### config.mk
export PLATFORM = asap7
export DESIGN_NAME = dmem_port_arbiter_flat
export DESIGN_NICKNAME = d
export VERILOG_FILES = /design/src/rtl/dmem_port_arbiter_if.sv /design/src/rtl/dmem_port_arbiter.sv /design/src/flat_wrapper.sv
export SDC_FILE = /design/constraint.sdc
export NUM_CORES = 1
export LEC_CHECK = 0
export BUFFER_PORTS_ARGS = -buffer_cell BUFx2_ASAP7_75t_R
export CAP_MARGIN = 20
export CORE_MARGIN = 1
export CORE_UTILIZATION = 45
export CORNER = WC
export CTS_BUF_LIST = BUFx2_ASAP7_75t_R
export DETAILED_ROUTE_END_ITERATION = 8
export PLACE_DENSITY = 0.76
export SLEW_MARGIN = 40
export SYNTH_ARGS = -nofsm -noshare
export SYNTH_HDL_FRONTEND = slang
export SYNTH_SLANG_ARGS = --single-unit
### constraint.sdc
# times in ps, capacitances in fF
create_clock -name clock_i -period 470 [get_ports clock_i]
set_input_delay 47 -clock clock_i [delete_from_list [all_inputs] [get_ports clock_i]]
set_output_delay 47 -clock clock_i [all_outputs]
set_load 1 [all_outputs]
### src/rtl/dmem_port_arbiter_if.sv
// Request, response and DataMemory signal bundle for the two-requester data-memory port arbiter.
// The slave modport is the arbiter's view; the master modport is the requesters-plus-memory side.
interface dmem_port_arbiter_if #(
  parameter int AW = 32,
  parameter int DW = 32
);
  logic [1:0]         req_valid;
  logic [1:0]         req_ready;
  logic [1:0][AW-1:0] req_addr;
  logic [1:0]         req_we;
  logic [1:0][DW-1:0] req_wdata;
  logic [1:0][1:0]    req_grain;
  logic [1:0]         req_sign;
  logic [1:0]         resp_valid;
  logic [1:0]         resp_ready;
  logic [DW-1:0]      resp_rdata;
  logic               resp_err;
  logic [AW-1:0]      mem_address;
  logic               mem_we;
  logic               mem_re;
  logic [1:0]         mem_grain;
  logic               mem_sign;
  logic [DW-1:0]      mem_wdata;
  logic [DW-1:0]      mem_rdata;

  modport slave (
    input  req_valid, req_addr, req_we, req_wdata, req_grain, req_sign,
    input  resp_ready, mem_rdata,
    output req_ready, resp_valid, resp_rdata, resp_err,
    output mem_address, mem_we, mem_re, mem_grain, mem_sign, mem_wdata
  );

  modport master (
    output req_valid, req_addr, req_we, req_wdata, req_grain, req_sign,
    output resp_ready, mem_rdata,
    input  req_ready, resp_valid, resp_rdata, resp_err,
    input  mem_address, mem_we, mem_re, mem_grain, mem_sign, mem_wdata
  );
endinterface

### src/rtl/dmem_port_arbiter.sv
// Round-robin arbiter/sequencer for the single-ported DataMemory: one transaction at a time,
// one memory cycle per transaction, held response, misaligned/illegal-grain requests answered with an error.
//
// state | meaning
// IDLE  | waiting for a request; grants one requester and latches its request
// ISSUE | drives DataMemory for one cycle (or flags an error) and captures the result
// RESP  | presents the held response to the owner until it is consumed
module dmem_port_arbiter #(
  parameter int AW = 32,
  parameter int DW = 32
) (
  input  logic                clock_i,
  input  logic                reset_i,
  dmem_port_arbiter_if.slave  bus_if
);

  typedef enum logic [1:0] {IDLE, ISSUE, RESP} state_t;

  state_t          state_q, state_d;
  logic            last_grant_q, last_grant_d;
  logic            owner_q, owner_d;
  logic [AW-1:0]   addr_q, addr_d;
  logic            we_q, we_d;
  logic [DW-1:0]   wdata_q, wdata_d;
  logic [1:0]      grain_q, grain_d;
  logic            sign_q, sign_d;
  logic [DW-1:0]   rdata_q, rdata_d;
  logic            err_q, err_d;

  logic            grant;
  logic            legal;
  logic [1:0]      req_ready;
  logic [1:0]      resp_valid;
  logic [DW-1:0]   resp_rdata;
  logic            resp_err;
  logic [AW-1:0]   mem_address;
  logic            mem_we;
  logic            mem_re;
  logic [1:0]      mem_grain;
  logic            mem_sign;
  logic [DW-1:0]   mem_wdata;

  // On contention the requester that did not win last time gets the port.
  always_comb begin
    if (&bus_if.req_valid) grant = ~last_grant_q;
    else                   grant = bus_if.req_valid[1];
  end

  always_comb begin
    case (grain_q)
      2'b00:   legal = (addr_q[1:0] == 2'b00);
      2'b01:   legal = 1'b1;
      2'b10:   legal = ~addr_q[0];
      default: legal = 1'b0;
    endcase
  end

  always_comb begin
    state_d      = state_q;
    last_grant_d = last_grant_q;
    owner_d      = owner_q;
    addr_d       = addr_q;
    we_d         = we_q;
    wdata_d      = wdata_q;
    grain_d      = grain_q;
    sign_d       = sign_q;
    rdata_d      = rdata_q;
    err_d        = err_q;
    req_ready    = 2'b00;
    resp_valid   = 2'b00;
    resp_rdata   = '0;
    resp_err     = 1'b0;
    mem_address  = '0;
    mem_we       = 1'b0;
    mem_re       = 1'b0;
    mem_grain    = 2'b00;
    mem_sign     = 1'b0;
    mem_wdata    = '0;

    case (state_q)
      IDLE: begin
        if (|bus_if.req_valid) begin
          req_ready[grant] = 1'b1;
          owner_d          = grant;
          last_grant_d     = grant;
          addr_d           = bus_if.req_addr[grant];
          we_d             = bus_if.req_we[grant];
          wdata_d          = bus_if.req_wdata[grant];
          grain_d          = bus_if.req_grain[grant];
          sign_d           = bus_if.req_sign[grant];
          state_d          = ISSUE;
        end
      end
      ISSUE: begin
        if (legal) begin
          mem_address = addr_q;
          mem_grain   = grain_q;
          mem_sign    = sign_q;
          mem_wdata   = wdata_q;
          // A reset landing on this cycle must not let the store commit.
          mem_we      = we_q & ~reset_i;
          mem_re      = ~we_q;
          rdata_d     = we_q ? '0 : bus_if.mem_rdata;
          err_d       = 1'b0;
        end else begin
          rdata_d     = '0;
          err_d       = 1'b1;
        end
        state_d = RESP;
      end
      RESP: begin
        resp_valid[owner_q] = 1'b1;
        resp_rdata          = rdata_q;
        resp_err            = err_q;
        if (bus_if.resp_ready[owner_q]) state_d = IDLE;
      end
      default: state_d = IDLE;
    endcase
  end

  always_ff @(posedge clock_i) begin
    if (reset_i) begin
      state_q      <= IDLE;
      last_grant_q <= 1'b1;
      owner_q      <= 1'b0;
      addr_q       <= '0;
      we_q         <= 1'b0;
      wdata_q      <= '0;
      grain_q      <= 2'b00;
      sign_q       <= 1'b0;
      rdata_q      <= '0;
      err_q        <= 1'b0;
    end else begin
      state_q      <= state_d;
      last_grant_q <= last_grant_d;
      owner_q      <= owner_d;
      addr_q       <= addr_d;
      we_q         <= we_d;
      wdata_q      <= wdata_d;
      grain_q      <= grain_d;
      sign_q       <= sign_d;
      rdata_q      <= rdata_d;
      err_q        <= err_d;
    end
  end

  assign bus_if.req_ready   = req_ready;
  assign bus_if.resp_valid  = resp_valid;
  assign bus_if.resp_rdata  = resp_rdata;
  assign bus_if.resp_err    = resp_err;
  assign bus_if.mem_address = mem_address;
  assign bus_if.mem_we      = mem_we;
  assign bus_if.mem_re      = mem_re;
  assign bus_if.mem_grain   = mem_grain;
  assign bus_if.mem_sign    = mem_sign;
  assign bus_if.mem_wdata   = mem_wdata;

endmodule
### src/flat_wrapper.sv
// flat-port wrapper written by rule: the top's interface ports become plain ports
module dmem_port_arbiter_flat 
#(
  parameter int AW = 32,
  parameter int DW = 32
)
  (clock_i, reset_i, bus_if_req_valid, bus_if_req_addr, bus_if_req_we, bus_if_req_wdata, bus_if_req_grain, bus_if_req_sign, bus_if_resp_ready, bus_if_mem_rdata, bus_if_req_ready, bus_if_resp_valid, bus_if_resp_rdata, bus_if_resp_err, bus_if_mem_address, bus_if_mem_we, bus_if_mem_re, bus_if_mem_grain, bus_if_mem_sign, bus_if_mem_wdata);
  dmem_port_arbiter_if #(.AW(AW), .DW(DW)) bus_if_i ();
  input  logic clock_i;
  input  logic reset_i;
  input wire logic [$bits(bus_if_i.req_valid)-1:0] bus_if_req_valid;
  input wire logic [$bits(bus_if_i.req_addr)-1:0] bus_if_req_addr;
  input wire logic [$bits(bus_if_i.req_we)-1:0] bus_if_req_we;
  input wire logic [$bits(bus_if_i.req_wdata)-1:0] bus_if_req_wdata;
  input wire logic [$bits(bus_if_i.req_grain)-1:0] bus_if_req_grain;
  input wire logic [$bits(bus_if_i.req_sign)-1:0] bus_if_req_sign;
  input wire logic [$bits(bus_if_i.resp_ready)-1:0] bus_if_resp_ready;
  input wire logic [$bits(bus_if_i.mem_rdata)-1:0] bus_if_mem_rdata;
  output wire logic [$bits(bus_if_i.req_ready)-1:0] bus_if_req_ready;
  output wire logic [$bits(bus_if_i.resp_valid)-1:0] bus_if_resp_valid;
  output wire logic [$bits(bus_if_i.resp_rdata)-1:0] bus_if_resp_rdata;
  output wire logic [$bits(bus_if_i.resp_err)-1:0] bus_if_resp_err;
  output wire logic [$bits(bus_if_i.mem_address)-1:0] bus_if_mem_address;
  output wire logic [$bits(bus_if_i.mem_we)-1:0] bus_if_mem_we;
  output wire logic [$bits(bus_if_i.mem_re)-1:0] bus_if_mem_re;
  output wire logic [$bits(bus_if_i.mem_grain)-1:0] bus_if_mem_grain;
  output wire logic [$bits(bus_if_i.mem_sign)-1:0] bus_if_mem_sign;
  output wire logic [$bits(bus_if_i.mem_wdata)-1:0] bus_if_mem_wdata;
  assign bus_if_i.req_valid = bus_if_req_valid;
  assign bus_if_i.req_addr = bus_if_req_addr;
  assign bus_if_i.req_we = bus_if_req_we;
  assign bus_if_i.req_wdata = bus_if_req_wdata;
  assign bus_if_i.req_grain = bus_if_req_grain;
  assign bus_if_i.req_sign = bus_if_req_sign;
  assign bus_if_i.resp_ready = bus_if_resp_ready;
  assign bus_if_i.mem_rdata = bus_if_mem_rdata;
  assign bus_if_req_ready = bus_if_i.req_ready;
  assign bus_if_resp_valid = bus_if_i.resp_valid;
  assign bus_if_resp_rdata = bus_if_i.resp_rdata;
  assign bus_if_resp_err = bus_if_i.resp_err;
  assign bus_if_mem_address = bus_if_i.mem_address;
  assign bus_if_mem_we = bus_if_i.mem_we;
  assign bus_if_mem_re = bus_if_i.mem_re;
  assign bus_if_mem_grain = bus_if_i.mem_grain;
  assign bus_if_mem_sign = bus_if_i.mem_sign;
  assign bus_if_mem_wdata = bus_if_i.mem_wdata;
  dmem_port_arbiter #(.AW(AW), .DW(DW)) u_core (.clock_i(clock_i), .reset_i(reset_i), .bus_if(bus_if_i));
endmodule
==> run summary <==
Hold Crit Class -> in -> reg
die width -> 15.8 um
post-route non-filler standard cell count -> 1211
minimum clock period -> 503 ps
largest net degree at the start of global routing -> 48
combinational share of power -> 0.346
final-report max-slew violation count -> 0
GPL Wtd Cong -> 0.567
layout cell share with drive strength beyond 1 -> 0.624
CP Capture Type -> output pin
Max Cap Viol -> 0
die area -> 248 sq um
clock-pin slew on the worst setup and hold paths -> 88 ps
number of fill cells in the layout -> 853
RSZ-0062 raised after global routing -> yes
total net switching power -> 176 uW
Starting Density -> 0.460
Top Ports -> 280
worst-margin pin slew -> 156 ps
diode count -> 0
Final #Nets -> 1280
placed insts -> 942
Fin Setup TNS -> -1683 ps
highest clock rate -> 1.99 GHz
clk buf depth -> 2
CTS tree -> built
top cell type's share of synthesized area -> 0.359
Skew-Pair Late Insertion Delay -> 112 ps
pwr/cell area -> 4520 nW/um^2
setup ws final -> -32.6 ps
Yosys Warn Count -> 1
Yosys top cell by area -> DFFHQNx1
htree depth -> 3
DRT Wirelength -> 2540 um
Unique masters post-synth -> 24
first-pass GRT wire length -> 3640 um
Final Core Density -> 0.659
Internal -> 373 uW
area occupied by multi-input gates -> 41.4 sq um
slew margin rel. -> 0.511
clock group share of total power -> 0.193
Setup Skew -> 12.4 ps
DPL Wire Length -> 1560 um
synthesized area -> 85.2 sq um
Sw Share -> 0.319
WL M3 -> 1190 um
M4 WL post-DR -> 373 um
total CTS buffers -> 9
Seq cells post-synth -> 105
chip height -> 15.8 um
failing checks -> setup timing
Final setup viols -> 66
sequential fraction of the synthesis area -> 0.359
IO buf count -> 279
top-count cell post-synth -> DFFHQNx1
DRC Markers -> 0
static leakage -> 1.66 uW
Gate Count Post-Synth -> 665
synth cell count leaders -> 105 x DFFHQNx1, 103 x NOR2x1, 65 x OA211x2
share of power burned in registers -> 0.461
ys async rst share -> 0
CTS root buffer -> BUFx2
top cells by area, synth -> DFFHQNx1 36%, NOR2x1 11%, OA211x2 8.9%
number of global-route vias before repair -> 7588
initial drt markers -> 350
fin crit share -> 1.07
Via density -> 6.65
Final Power -> 551 uW
post-place setup slack -> 46.5 ps
antenna viol nets, final -> 0
DR pass1 iterations -> 4
status -> finished with violations
Max Fanout on Critical Path -> 19
sequential cell area -> 30.6 sq um
Routed WL per cell -> 2.09 um
area grow syn2layout -> 43.1%
top_reg_cell synth -> DFFHQNx1
core area -> 185 sq um
syn_nets -> 839
Worst EP required -> 423 ps
Clock Sinks -> 105
critical path type -> reg -> out
Row Count -> 50
Fin. Hold Viols -> 0
Avg Inst Size Synth -> 0.128 sq um
grt total ovfl -> 0
CP Data Arrival Time -> 456 ps
maximum VDD drop -> 1680 uV
crit start category -> flip-flop
gr usage total -> 0.113
via count -> 8058
M2 WL -> 810 um
cells in the final DEF (no fill, tap or decap), types with 2 or more instances in the layout:
| master | count |
|---|---|
| AND2x2 | 18 |
| AO21x1 | 31 |
| BUFx6f | 12 |
| AO221x1 | 37 |
| OA211x2 | 65 |
| BUFx16f | 2 |
| NAND2x1 | 33 |
| INVx2 | 3 |
| INVx3 | 2 |
| BUFx12f | 4 |
| BUFx4 | 2 |
| AND2x4 | 26 |
| AO32x1 | 32 |
| CKINVDCx8 | 2 |
| INVx1 | 35 |
| BUFx2 | 526 |
| OAI21x1 | 3 |
| AND3x1 | 36 |
| INVx5 | 3 |
| BUFx3 | 18 |
| NOR2x1 | 103 |
| DFFHQNx1 | 104 |
| OA21x2 | 4 |
per-layer routing:
| metal | vias to the layer above | share of wire | GRT usage |
|---|---|---|---|
| M5 | 0 | 0.064 | 0.0446 |
| M6 | 0 | 0 | 0 |
| M2 | 4067 | 0.32 | 0.236 |
| M7 | - | 0 | 0 |
| M4 | 169 | 0.15 | 0.0578 |
| M1 | 3134 | - | - |
| M3 | 688 | 0.47 | 0.218 |
flip-flops by register name (all words and copies together), names as in the netlist:
signal,count
u_core.addr_q,32
u_core.err_q,1
u_core.grain_q,2
u_core.last_grant_q,1
u_core.owner_q,1
u_core.rdata_q,32
u_core.sign_q,1
u_core.state_q,2
u_core.wdata_q,32
u_core.we_q,1
path summary, 6_finish.rpt:
kind	from	endpoint	slack (ps)	cells past startpoint
max	u_core.grain_q[0]$_SDFFE_PP0P_	bus_if_mem_wdata[7]	-33	6
min	bus_if_req_addr[28]	u_core.addr_q[28]$_SDFFE_PP0P_	12	4
max reg2reg	u_core.state_q[0]$_SDFFE_PP0P_	u_core.addr_q[19]$_SDFFE_PP0P_	17	8
min reg2reg	u_core.err_q$_SDFFE_PP0P_	u_core.err_q$_SDFFE_PP0P_	115	2
worst max-delay path, cell delays in order, from the launching register on:
cell and delay (ps):
DFFHQNx1 108, OA211x2 69, OAI21x1 24, BUFx6f 41, BUFx12f 38, NOR2x1 21
BUFx2 34
per-stage QoR:
stage / instance area (sq um) / hold slack [ps]
after CTS: 118 / -19.9
after global placement: 98.9 / 83.7
final: 122 / 12.1
after detailed placement: 100 / 83.9
after floorplan: 85.2 / 70.3
after global routing: 122 / -0.663
kinds of logic (layout without fill, tap and decap cells):
family	after synthesis	count (layout)	synth area share
AO/OA/AOI/OAI	173	173	0.238
buffers and inverters	166	612	0.156
flip-flops	105	105	0.359
AND/OR/NAND/NOR	221	221	0.246
area by class of cell:
type | count | area share
well taps | 100 | 0.0239
multi-input cells | 394 | 0.339
inverters | 40 | 0.0152
repair buffers | 556 | 0.354
clock inverters | 6 | 0.0104
flip-flops and latches | 105 | 0.251
clock buffers | 10 | 0.00598
power groups by stage:
stage               Combinational [uW]  Clock (uW)  Sequential [uW]
floorplan                          130           0              260
global placement                   139           0              262
detailed placement                 143           0              262
CTS                                178         108              254
global route                       199         113              255
finish                             191         106              254
timing repair:
action,4_1_cts,5_1_grt
endpoints found under the hold margin,102,26
setup endpoints to repair,101,105
resized for setup,19,30
pin swaps,2,2
cloned,2,4
setup buffers,10,12
hold buffers,195,32
(Power assumes the default switching activity.)
